[config.mk]
export PLATFORM = ihp-sg13g2
export DESIGN_NAME = pkt_deframer
export DESIGN_NICKNAME = d
export VERILOG_FILES = /design/src/rtl/pkt_pkg.sv /design/src/rtl/pkt_timeout.sv /design/src/rtl/pkt_deframer.sv
export SDC_FILE = /design/constraint.sdc
export NUM_CORES = 1
export LEC_CHECK = 0
export BUFFER_PORTS_ARGS = -buffer_cell sg13g2_buf_2
export CAP_MARGIN = 25
export CORE_MARGIN = 20
export CORE_UTILIZATION = 58
export CTS_BUF_LIST = sg13g2_buf_8
export CTS_CLUSTER_DIAMETER = 30
export CTS_CLUSTER_SIZE = 8
export DETAILED_ROUTE_END_ITERATION = 8
export PLACE_DENSITY = 0.88
export SLEW_MARGIN = 10
export SYNTH_ARGS = -nofsm -noshare
export SYNTH_HDL_FRONTEND = slang
export SYNTH_SLANG_ARGS = --single-unit
[constraint.sdc]
create_clock -name clk -period 1.4 [get_ports clk]
set_input_delay 0.28 -clock clk [delete_from_list [all_inputs] [get_ports clk]]
set_output_delay 0.28 -clock clk [all_outputs]
set_load 0.02 [all_outputs]
[src/rtl/pkt_pkg.sv]
// pkt_pkg: shared types and defaults for the packet deframer.
package pkt_pkg;
  typedef enum logic [1:0] {IDLE, PAYLOAD, CHECK, HOLD} state_t;
  localparam logic [7:0] BCAST_ID_DEF = 8'hFF;
  localparam int TIMEOUT_DEF = 1024;
endpackage

[src/rtl/pkt_timeout.sv]
// pkt_timeout: idle-cycle counter that pulses expire on the TIMEOUT-th enabled idle cycle.
module pkt_timeout #(
  parameter int TIMEOUT = 1024
) (
  input  logic clk,
  input  logic rst_n,
  input  logic clr,
  input  logic en,
  output logic expire
);
  localparam int CW = $clog2(TIMEOUT + 1);
  logic [CW-1:0] cnt;
  assign expire = en && !clr && cnt == CW'(TIMEOUT - 1);
  always_ff @(posedge clk or negedge rst_n)
    if (!rst_n) cnt <= '0;
    else cnt <= (clr || !en || expire) ? '0 : cnt + 1'b1;
endmodule

[src/rtl/pkt_deframer.sv]
// pkt_deframer: strips ID/checksum framing, delivers payload addressed to this vehicle,
// pulses kill on broadcast frames and flags checksum and inter-byte timeout errors.
module pkt_deframer
  import pkt_pkg::*;
#(
  parameter int         PAYLOAD_BYTES = 2,
  parameter logic [7:0] BCAST_ID      = BCAST_ID_DEF,
  parameter int         TIMEOUT       = TIMEOUT_DEF
) (
  input  logic                       clk,
  input  logic                       rst_n,
  input  logic [7:0]                 veh_id,
  input  logic [7:0]                 rx_frame,
  input  logic                       rx_valid,
  output logic                       rx_ready,
  output logic [8*PAYLOAD_BYTES-1:0] data,
  output logic                       data_valid,
  input  logic                       data_ready,
  output logic                       kill,
  output logic                       chk_err,
  output logic                       tmo_err
);
  localparam int DW = 8 * PAYLOAD_BYTES;
  localparam int IW = $clog2(PAYLOAD_BYTES + 1);
  state_t state, state_nxt;
  logic [7:0] id_r, veh_r, xor_r;
  logic [IW-1:0] idx;
  logic xfer, busy, last, sum_ok, is_mine, expire;
  assign rx_ready   = state != HOLD;
  assign data_valid = state == HOLD;
  assign xfer       = rx_valid && rx_ready;
  assign busy       = state == PAYLOAD || state == CHECK;
  assign last       = idx == IW'(PAYLOAD_BYTES - 1);
  assign sum_ok     = rx_frame == xor_r;
  assign is_mine    = id_r == veh_r && veh_r != BCAST_ID;
  pkt_timeout #(.TIMEOUT(TIMEOUT)) u_tmo (
    .clk    (clk),
    .rst_n  (rst_n),
    .clr    (xfer),
    .en     (busy),
    .expire (expire)
  );
  always_comb begin
    state_nxt = state;
    unique case (state)
      IDLE:    state_nxt = xfer ? PAYLOAD : IDLE;
      PAYLOAD: state_nxt = xfer ? (last ? CHECK : PAYLOAD) : (expire ? IDLE : PAYLOAD);
      CHECK:   state_nxt = xfer ? ((sum_ok && is_mine) ? HOLD : IDLE) : (expire ? IDLE : CHECK);
      HOLD:    state_nxt = data_ready ? IDLE : HOLD;
      default: state_nxt = IDLE;
    endcase
  end
  always_ff @(posedge clk or negedge rst_n)
    if (!rst_n) begin
      state   <= IDLE;
      id_r    <= '0;
      veh_r   <= '0;
      xor_r   <= '0;
      idx     <= '0;
      data    <= '0;
      kill    <= 1'b0;
      chk_err <= 1'b0;
      tmo_err <= 1'b0;
    end else begin
      state   <= state_nxt;
      kill    <= state == CHECK && xfer && sum_ok && id_r == BCAST_ID;
      chk_err <= state == CHECK && xfer && !sum_ok;
      tmo_err <= busy && expire;
      if (state == IDLE) begin
        xor_r <= xfer ? rx_frame : 8'h00;
        idx   <= '0;
        if (xfer) begin
          id_r  <= rx_frame;
          veh_r <= veh_id;
        end
      end else if (xfer) begin
        xor_r <= xor_r ^ rx_frame;
        if (state == PAYLOAD) begin
          idx  <= last ? '0 : idx + 1'b1;
          data <= (data << 8) | DW'(rx_frame);
        end
      end
    end
endmodule

==> results of run 1 <==
==> per-stage QoR <==
step	instance area (um2)	util	cells
finish	6100	0.715	350
global route	6100	0.715	350
CTS	6100	0.715	350
detailed placement	5670	0.664	327
global placement	5670	0.664	327
floorplan	5160	-	267
==> worst register-to-register path, stage delays in order, from the launching register on <==
cell             delay (ns)
sg13g2_dfrbpq_1        0.22
sg13g2_nand4_1         0.28
sg13g2_nor2_2          0.14
sg13g2_nand2_2         0.10
sg13g2_o21ai_1         0.23
sg13g2_nor2_1          0.09
==> flip-flops by register name (all words and copies together), names as in the netlist <==
| name | count |
|---|---|
| data | 16 |
| u_tmo.cnt | 11 |
| id_r | 8 |
| veh_r | 8 |
| xor_r | 8 |
| idx | 2 |
| state | 2 |
| chk_err | 1 |
| kill | 1 |
| tmo_err | 1 |
==> metal layers <==
layer / global-route usage / up-vias / wire length (um)
Metal1: - / 1130 / -
Metal2: 0.217 / 1005 / 5140
Metal3: 0.102 / 92 / 3640
Metal4: 0.00159 / 0 / 645
Metal5: 0 / - / 0
==> cells in the mapped netlist (all sizes together) <==
library cell and instances:
a21oi 26, a221oi 1, a22oi 1, and4 1, buf 13, dfrbpq 58
inv 8, mux2 40, nand2 16, nand2b 7, nand3 23, nand4 8
nor2 29, nor2b 1, nor3 3, nor4 1, o21ai 5, or2 1
xnor2 19, xor2 6
==> where the power goes <==
part           total (mW)  switching, mW  internal [mW]
sequential           3.51          0.373           3.14
combinational        1.73          0.848          0.886
clock                1.37          0.478          0.893
==> worst max path at each step <==
stage,startpoint,to,slack (ns),cells after the start
6_report,u_tmo.cnt[0]$_DFF_PN0_,u_tmo.cnt[3]$_DFF_PN0_,0.21,5
5_1_grt,u_tmo.cnt[0]$_DFF_PN0_,u_tmo.cnt[3]$_DFF_PN0_,0.08,5
4_1_cts,u_tmo.cnt[0]$_DFF_PN0_,u_tmo.cnt[3]$_DFF_PN0_,0.20,5
3_5_place_dp,rx_valid,xor_r[6]$_DFFE_PN0P_,0.15,8
3_3_place_gp,rx_valid,id_r[7]$_DFFE_PN0P_,0.23,5
2_1_floorplan,rx_valid,veh_r[6]$_DFFE_PN0P_,0.29,5
==> layout make-up <==
type | count | area, um2
clock buffer | 17 | 401
clock inverter | 6 | 32.7
fill | 380 | 2430
inverter | 8 | 45.4
multi-input combinational | 188 | 2160
sequential | 58 | 2840
timing repair buffer | 73 | 621
==> cells by family after synthesis <==
family / Yosys count
muxes: 40
DFF: 58
AOI/OAI and AO/OA: 33
xor gates and xnor gates: 25
buffers and inverters: 21
and+or+nand+nor: 90
==> results.md, run 1 <==
- For the final database, setup skew stands at just under 0.003 ns.
- For the worst-skew pair, the clock arrives at the later sink with an insertion delay of approximately 0.22 ns.
- STA classifies the critical path startpoint as a flip-flop.
- The pin count of the biggest net entering global routing is 17.
- The H-tree was split into 4 levels.
- The number of buffers inserted by post-CTS setup repair is 0.
- The final sum of negative setup slack is 0 ns.
- The warning count from the yosys run is 1.
- The worst register-to-register path ends at u_tmo.cnt[3]$_DFF_PN0_.
- Synthesis produced a netlist with a net count of roughly 290.
- The worst hold margin is between 0.2 and 0.25 ns.
- The number of standard-cell rows in the floorplan is 24.
- The post-synth design cell area is 5160 um2.
- Of the cells placed in the final design, the portion with a size suffix greater than 1 is 0.186.
- The checks that failed: fanout limit.
- The area share of and/or/nand/nor cells after synthesis is 0.149.
- The detailed-placement wirelength estimate is a little over 7000 um.
- The clock tree from TritonCTS is done.
- The maximum clock insertion buffer count is 2.
- The weighted congestion reported at the end of routability-driven placement is 0.507.
- For this design, the CTS-stage hold fixing added 0 buffers.
- Across the placement rows, the number of tap cells is 0.
- The number of register bits inferred by synthesis is between 50 and 60.
- The cell type with the highest aggregate area in the netlist is sg13g2_dfrbpq_1.
- The DRC violation count after routing is 0.
- The setup slack on the worst flop-to-flop path is roughly 0.21 ns.
- The path depth of the worst reg2reg path is 5.
- The required time reported for the critical path endpoint is ~1.5 ns.
- The first TritonRoute pass finished after 4 iterations.
- Input and output buffers added on the ports amount to 40.
- The remaining antenna violation count after routing is 0.
- The horizontal extent of the die is between 100 and 150 um.
- The total overflow left after global routing is 0.
- The critical path is of the flip-flop to flip-flop type.
- After detailed routing, the number of vias per cell comes to between 6 and 7.
- The worst hold path cell count is 2.
- The post-synthesis mux area share is 0.141.
- The core region is roughly 8500 um2.
- Walking the worst path, the cells encountered are nand4_1 -> nor2_2 -> nand2_2 -> o21ai_1 -> nor2_1.
- Setup repair after global routing left no endpoint under its margin.
- The startpoint identified for the worst register-to-register timing path is u_tmo.cnt[0]$_DFF_PN0_.
- Counting the buffers created by CTS gives 17.
- The period utilization is 0.849.
- Of the total synthesized cell area, the portion taken by XOR and XNOR cells is 0.0703.
- After clock tree synthesis, the clock-pin slew on the worst setup and hold paths is 0.03 ns.
- Dividing the detail-routed wire length by the instance count gives about 27 um.
- Ranked by total cell area, the synthesized netlist is headed by sg13g2_dfrbpq_1 (55%), sg13g2_mux2_1 (14%), sg13g2_xnor2_1 (5.3%), sg13g2_a21oi_1 (4.6%), sg13g2_nand3_1 (4.0%).
- The power density over the cells is between 1000 and 1500 nW/um2.
- The routed design could run at a clock period as short as 1.19 ns.
- The number of distinct library cells after synthesis is 25.
- On the worst path, the slowest cell contributes a delay of about 0.28 ns.
- The number of antenna violations at the first check in global routing was 0.
- The total count of max-transition violations in the final report is 0.
- The path with the worst hold slack has its endpoint at veh_r[4]$_DFFE_PN0P_.
- The effective utilization at floorplan is 0.604.
- The design draws around 6.6 mW.
- The detailed-route wire length is roughly 9400 um.
- Summing over every cut layer, the via total after detailed routing is around 2200.
- The slew at the pin closest to its max-slew limit is roughly 0.28 ns.
- The class of the most critical hold timing path is input port to flip-flop.
- Static timing analysis puts the maximum clock frequency at approximately 0.84 GHz.
- The worst supply voltage drop on vdd is around 17000 uV.
- STA classifies the critical path endpoint as a flip-flop.
- The setup-violating endpoint count in the final report is 0.
- The share of the Yosys chip area taken by registers is 0.551.
- The number of global-route vias before repair is 2276.
- The count of instances resized after the clock tree is built is 0.
- In this run the mean area of a mapped cell was roughly 19 um2.
- The number of buffers and inverters on the critical path is 0.
- The source of the worst hold timing path is veh_id[4].
- In the layout the commonest cells are sg13g2_dfrbpq_1 (58), sg13g2_buf_2 (42), sg13g2_mux2_1 (40), sg13g2_buf_1 (29), sg13g2_nor2_1 (27).
- In this run the worst path has a maximum fanout of 5.
- The most common library cell in the layout ignoring fill and taps is sg13g2_dfrbpq_1.
- The count of final hold-check violations is 0.
- The final antenna diode count is 0.
- The max-fanout violation count was 1.
- The flow ran to the end, but the final reports show violations.
- In the global route stage, overall resource usage came out at 0.0764.
- The die covers roughly 18000 um2.
- In this run the count of I/O pins placed on the die edge is 41.
- For this design, the sink count on the clock tree is between 50 and 60.
- The layout overhead on the synthesized area is 18.3%.
- Data on the critical path arrives at its endpoint at around 1.3 ns.
- The slowest library cell on the worst path is sg13g2_nand4_1.
- At the placement stage, the worst setup path has a slack of around 0.15 ns.
- The die is ~130 um tall.
- CTS placed an instance of sg13g2_buf_8 at the clock tree root.
- The share of the synthesized area in the top cell type is 0.551.
- The final setup slack of the worst path is between 0.2 and 0.25 ns.
- For this design the static power due to leakage is just under 200 nW.
- For this run, the post-layout net count is around 370.
- The first-pass GRT wire length is 14900 um.
- In this run, the number of DRC markers left after iteration 0 of detailed routing was between 100 and 150.
- Across the run, the number of max-cap violations was 0.
- The compound-gate portion of the synthesized area is 0.0594.
- The combinational family with the most area after synthesis is simple AND/OR/NAND/NOR gates.
- The remaining max-slew budget at the tightest pin is 0.890.
- The synthesized netlist cell count is between 200 and 300.
- The kind of cell adding the most delay to the critical path is simple AND/OR/NAND/NOR gates.
No activity file was read; power rests on OpenSTA's default activity.
==> inputs of run 2 (changes only) <==
==> constraint.sdc (replaced) <==
create_clock -name clk -period 1.16 [get_ports clk]
set_input_delay 0.232 -clock clk [delete_from_list [all_inputs] [get_ports clk]]
set_output_delay 0.232 -clock clk [all_outputs]
set_load 0.02 [all_outputs]
==> results.md, run 2 (synthesis results as in run 1) <==
- The flow ran to the end, but the final reports show violations.
- The final reports fail on fanout limit.
- The total of max-cap violations is 0.
- The data arrival time at the worst-slack endpoint is 0.82 ns.
- The sink count of the clock tree is 58.
- Input and output buffers added on the ports amount to 40.
- The number of global-route vias before repair is around 2200.
- The via-per-instance ratio is 6.15.
- Of the cells placed in the final design, the portion with a size suffix greater than 1 is 0.195.
- The total overflow left after global routing is 0.
- The setup skew after layout is 0.00407 ns.
- Clock-pin slew was measured on the worst setup and hold paths at ~0.03 ns.
- The share of total power dissipated in sequential elements is 0.529.
- For the pin with the worst max-slew slack, the measured transition is 0.230 ns.
- 41 I/O pins were placed.
- Of the total power, the share spent switching nets is 0.254.
- The weighted congestion reported at the end of routability-driven placement is a little over 0.5.
- Dividing total power by cell area gives a power density of between 1000 and 1500 nW/um2.
- The height of the die is ~130 um.
- For the worst-skew pair, the clock arrives at the later sink with an insertion delay of about 0.22 ns.
- In the layout the commonest cells are sg13g2_dfrbpq_1 (58), sg13g2_buf_2 (46), sg13g2_mux2_1 (40), sg13g2_buf_1 (30), sg13g2_nor2_1 (27).
- The layout has 350 filler cells.
- In this run the static leakage power is around 200 nW.
- Once layout is complete, the utilization of the core stands at 0.720.
- The worst supply voltage drop on vdd is about 12000 uV.
- The clock tree from TritonCTS is done.
- The setup-violating endpoint count in the final report is 0.
- The required time reported for the critical path endpoint is 0.93 ns.
- STA classifies the critical path startpoint as a flip-flop.
- The number of standard-cell rows in the floorplan is 24.
- The total count of max-transition violations in the final report came to 0.
- Of the available clock period, the critical path in the final layout requires 0.911.
- The class of the most critical hold timing path is input port to flip-flop.
- The total number of vias is 2177.
- The slowest stage of the critical path is the sg13g2_dfrbpq_1 cell.
- The horizontal extent of the die is around 130 um.
- For this configuration, the core starts out at a cell density of 0.604.
- TritonCTS created 17 clock buffers.
- The detailed-placement wirelength estimate is 6680 um.
- Summed over all nets, the switching power comes to 2.03 mW.
- Tap insertion was completed with 0 tapcells.
- The number of antenna violations at the first check in global routing is 0.
- STA classifies the critical path endpoint as a primary output.
- Counting I/O delays and the setup requirement, the final critical path takes roughly 1.1 ns.
- The flip-flop count of the largest register after layout is 16.
- The share of total power dissipated in combinational logic is 0.262.
- The final antenna diode count is 0.
- The final layout contains routed wiring with a total length of between 8000 and 9000 um.
- The worst hold margin is between 0.15 and 0.2 ns.
- The critical path's largest stage delay is approximately 0.27 ns.
- The number of optimization iterations in the first detailed-route pass is 4.
- In the final layout, the registers with the most flip-flops are data: 16 flops, u_tmo.cnt: 11 flops.
- After routing, the total negative slack on setup checks comes to 0 ns.
- The count of nets left with antenna violations once routing finished came out at 0.
- For this run, the total global-route usage over all layers was measured as 0.0722.
- The critical-path maximum fanout is 8.
- The largest register by flop count is data.
- Walking the worst path, the cells encountered are nand2_1 -> buf_1 -> inv_1 -> buf_2.
- Of the total power, the clock network draws 0.209.
- The category of the critical setup timing path is flip-flop to primary output.
- The max-fanout violation count was 1.
- The remaining max-slew budget at the tightest pin is 0.908.
- After floorplanning, the core was sized to cover roughly 8500 um2.
- The most common library cell in the layout ignoring fill and taps is sg13g2_dfrbpq_1.
- The floorplan die area is around 18000 um2.
- After detailed routing, the number of remaining DRC violations is 0.
- The cell at the root of the clock tree is sg13g2_buf_8.
- The maximum clock insertion buffer count is 2.
- Setup repair after global routing left no endpoint under its margin.
- Compared with the post-synthesis result, the final layout area differs by 19.2%.
- Entering global routing, the biggest net connects 17 pins.
- The violation count after the first detailed-routing iteration is roughly 120.
- The count of final hold-check violations came to 0.
- Based on the critical path, the design can be clocked at up to roughly 0.95 GHz.
- In the final design database the tool counted 370 nets.
- The internal power summed over all cells is ~6.0 mW.
- The wire length per cell is approximately 25 um.
- The first-pass GRT wire length is around 14000 um.
- The H-tree was split into 4 levels.
-- run 2: timing repair --
| action | CTS | global route |
|---|---|---|
| setup buffers | 0 | 1 |
| hold buffers | 0 | 0 |
| endpoints found under the setup margin | 0 | 6 |
| gates resized for setup | 0 | 1 |
-- run 2: metal layers --
layer / track usage / up-vias / wire length [um]
Metal5: 0 / - / 0
Metal3: 0.106 / 51 / 3590
Metal4: 0.000797 / 0 / 181
Metal1: - / 1145 / -
Metal2: 0.193 / 981 / 5130
-- run 2: area by class of cell --
type	instances	area, um2	area share
timing repair buffer	77	659	0.107
sequential	58	2840	0.462
inverter	8	45.4	0.00738
clock inverter	6	32.7	0.00531
multi-input combinational	188	2170	0.353
clock buffer	17	401	0.0652
-- run 2: power groups by stage --
stage	clock, mW	combinational, mW	sequential [mW]
final	1.67	2.09	4.22
after global routing	1.77	2.30	4.29
after CTS	1.68	2.10	4.23
after detailed placement	0	2.08	4.25
after global placement	0	2.02	4.22
after floorplan	0	1.38	4.26
-- run 2: worst paths after layout --
path / startpoint / end / slack [ns] / cells past startpoint
worst max register to register: u_tmo.cnt[2]$_DFF_PN0_ / u_tmo.cnt[9]$_DFF_PN0_ / 0.12 / 6
max in group asynchronous: rst_n / u_tmo.cnt[1]$_DFF_PN0_ / 0.59 / 2
worst max-delay path: state[1]$_DFF_PN0_ / data_valid / 0.10 / 4
worst min register to register: u_tmo.cnt[10]$_DFF_PN0_ / u_tmo.cnt[10]$_DFF_PN0_ / 0.27 / 2
worst min-delay path: veh_id[5] / veh_r[5]$_DFFE_PN0P_ / 0.20 / 2
min in group asynchronous: rst_n / state[0]$_DFF_PN0_ / 0.26 / 1
-- run 2: critical path, delay by kind of cell, from the launching register on --
family | cells | cell delay, ns
buffers and inverters | 3 | 0.25
DFF | 1 | 0.27
and+or+nand+nor | 1 | 0.09
-- run 2: through the flow --
| stage | cells | instance area, um2 | worst slack, ns | power (mW) |
|---|---|---|---|---|
| global route | 354 | 6150 | 0.0232 | 8.36 |
| global placement | 330 | 5700 | 0.126 | 6.24 |
| CTS | 353 | 6130 | 0.0702 | 8.01 |
| floorplan | 267 | 5160 | 0.101 | 5.63 |
| detailed placement | 330 | 5700 | 0.0827 | 6.33 |
| finish | 354 | 6150 | 0.104 | 7.98 |
==> inputs of run 3 (changes only) <==
--- a/config.mk
+++ b/config.mk
@@ -7,8 +7,10 @@
 export LEC_CHECK = 0
 export BUFFER_PORTS_ARGS = -buffer_cell sg13g2_buf_2
 export CAP_MARGIN = 25
+export CELL_PAD_IN_SITES_DETAIL_PLACEMENT = 1
+export CELL_PAD_IN_SITES_GLOBAL_PLACEMENT = 1
 export CORE_MARGIN = 20
-export CORE_UTILIZATION = 58
+export CORE_UTILIZATION = 48
 export CTS_BUF_LIST = sg13g2_buf_8
 export CTS_CLUSTER_DIAMETER = 30
 export CTS_CLUSTER_SIZE = 8
==> results.md, run 3 (synthesis results as in run 1) <==
- The power density over the cells is ~1300 nW/um2.
- The number of global-route vias before repair is approximately 2300.
- In this run the remaining antenna-violating nets after routing total 0.
- The congestion estimate from routability-driven global placement came to 0.500.
- The count of final hold-check violations is 0.
- The number of primary I/O pins is slightly above 40.
- Setup repair after global routing left no endpoint under its margin.
- The period utilization is 0.886.
- The height of the die is 144 um.
- The floorplan die area is about 21000 um2.
- Across the run, the number of max-cap violations was 0.
- The placed standard-cell area is roughly 5800 um2.
- Data on the critical path is required at its endpoint by 0.93 ns.
- The pin count of the biggest net entering global routing is 17.
- The worst-case IR drop observed on VDD is 7910 uV.
- Dividing the detail-routed wire length by the instance count gives about 28 um.
- The library cell used most frequently in the layout, excluding fill and tap cells, is sg13g2_dfrbpq_1.
- The largest registers in the layout are data: 16 flops, u_tmo.cnt: 11 flops.
- The worst register-to-register path ends at xor_r[3]$_DFFE_PN0P_.
- In this design, the largest share of critical-path delay is due to buffers and inverters.
- The number of buffers inserted by post-CTS setup repair is 0.
- In this run, the number of DRC markers left after iteration 0 of detailed routing was between 90 and 100.
- The path with the worst hold slack has its endpoint at veh_r[7]$_DFFE_PN0P_.
- Summed over all layers, the routed wires come to 10100 um.
- The tapcell count is 0.
- Summing over every cut layer, the via total after detailed routing is between 2000 and 2500.
- The total area inside the core boundary comes to 10100 um2.
- The checks that failed: fanout limit.
- The overall fraction of global-route tracks in use is 0.0720.
- The final core utilization is 0.612.
- The total count of max-transition violations in the final report was 0.
- Headroom to the max-slew limit came out at 0.926.
- For this run, design rule violations remaining after detail routing come to 0.
- In this run the most critical hold path is launched from veh_id[7].
- The critical path's largest stage delay is about 0.24 ns.
- The number of antenna violations at the first check in global routing is 0.
- The number of optimization iterations in the first detailed-route pass is 4.
- The layout overhead on the synthesized area is 20.4%.
- The number of standard-cell rows in the floorplan is 26.
- The tree built by TritonCTS fans out to between 50 and 60 sinks.
- The net count of the finished layout is between 300 and 400.
- The detailed-placement wirelength estimate is a little under 8000 um.
- The endpoint kind of the worst setup timing path is a primary output.
- Setup violations remaining at the end of the flow were counted as 0.
- The largest individual stage delay along the critical path comes from the cell sg13g2_dfrbpq_2.
- The via-per-instance ratio is between 6 and 7.
- The first-pass GRT wire length is between 15000 and 20000 um.
- For the worst setup path, the data arrival time is roughly 0.8 ns.
- The total overflow left after global routing is 0.
- The fraction of layout cells with a size suffix above 1 is 0.211.
- The cell at the root of the clock tree is sg13g2_buf_8.
- Subtracting the final worst setup slack from the clock period gives between 1 and 1.5 ns.
- The path depth of the worst reg2reg path is 6.
- The die is between 100 and 150 um wide.
- Counting along the longest clock path gives a buffer depth of 2.
- The largest register by flop count is data.
- The critical-path maximum fanout is 8.
- The combined buffer and inverter count along the critical path is 3.
- Clock skew on the completed layout was measured at ~0.0046 ns.
- The kind of launch point of the worst setup path is a flip-flop.
- The H-tree was split into 4 levels.
- The final sum of negative setup slack is 0 ns.
- TritonCTS built the clock tree.
- The final antenna diode count is 0.
- The origin of the critical flop-to-flop path is state[0]$_DFF_PN0_.
- The category of the critical setup timing path is flip-flop to primary output.
- For this configuration, the core starts out at a cell density of 0.509.
- The setup slack on the worst flop-to-flop path is 0.15 ns.
- Counting the buffers created by CTS gives 17.
- The count of buffers added on input and output ports is 40.
- The flow ran to the end, but the final reports show violations.
- The top cell types in the final layout, fill and taps aside, are sg13g2_dfrbpq_1 (57), sg13g2_buf_2 (48), sg13g2_mux2_1 (40), sg13g2_nor2_1 (27).
- The flip-flop count of the largest register after layout is 16.
- The final cell area excluding filler cells is about 6200 um2.
- The total power draw is between 8 and 9 mW.
- The slew at the pin closest to its max-slew limit is around 0.19 ns.
- The maximum frequency from static timing analysis is approximately 0.97 GHz.
- The max-fanout violation count came to 1.
- At the later pin of the worst-skew pair, clock insertion delay measures around 0.23 ns.
- After clock tree synthesis, the clock-pin slew on the worst setup and hold paths is ~0.030 ns.
- The signal on the critical path passes through nand2_1 -> buf_1 -> inv_1 -> buf_2.
- Fill cells in the final layout number 640.
- For this design the static power due to leakage is approximately 250 nW.
- The path class of the tightest hold or removal check is input port to flip-flop.
- The worst hold path passes through 2 cells.
==> run 3: worst max path at each step <==
stage,startpoint,endpoint,cells after the start
after global placement,rx_frame[1],state[0]$_DFF_PN0_,6
after detailed placement,rx_valid,xor_r[5]$_DFFE_PN0P_,7
after CTS,state[0]$_DFF_PN0_,data_valid,4
after floorplan,rx_valid,veh_r[6]$_DFFE_PN0P_,5
final,state[0]$_DFF_PN0_,data_valid,4
after global routing,state[0]$_DFF_PN0_,data_valid,4
==> run 3: per-stage QoR <==
stage | std cells | hold WS [ns] | worst slack, ns
global route | 356 | 0.183 | 0.0546
CTS | 356 | 0.188 | 0.0414
finish | 356 | 0.198 | 0.133
global placement | 333 | 0.260 | 0.0849
detailed placement | 333 | 0.267 | 0.0483
floorplan | 267 | 0.247 | 0.101
==> run 3: report_power, final <==
part	internal, mW	total [mW]	switching, mW
registers	3.79	4.23	0.438
clock network	1.08	1.67	0.587
logic	1.12	2.21	1.09
total	5.99	8.10	2.11
==> run 3: what timing repair did <==
| item | CTS | global route |
|---|---|---|
| endpoints found under the setup margin | 0 | 1 |
| gates resized for setup | 0 | 1 |
| hold buffers | 0 | 0 |
==> run 3: per-layer routing <==
| metal | global-route usage | wire length (um) |
|---|---|---|
| Metal3 | 0.0960 | 3760 |
| Metal5 | 0 | 0 |
| Metal4 | 0 | 85 |
| Metal2 | 0.205 | 6220 |
==> run 3: layout make-up <==
class	instances	area, um2	area share
Clock inverter	6	32.7	0.00526
Multi-Input combinational cell	188	2160	0.348
Sequential cell	58	2840	0.458
Timing Repair Buffer	79	724	0.117
Clock buffer	17	401	0.0646
Inverter	8	45.4	0.00731
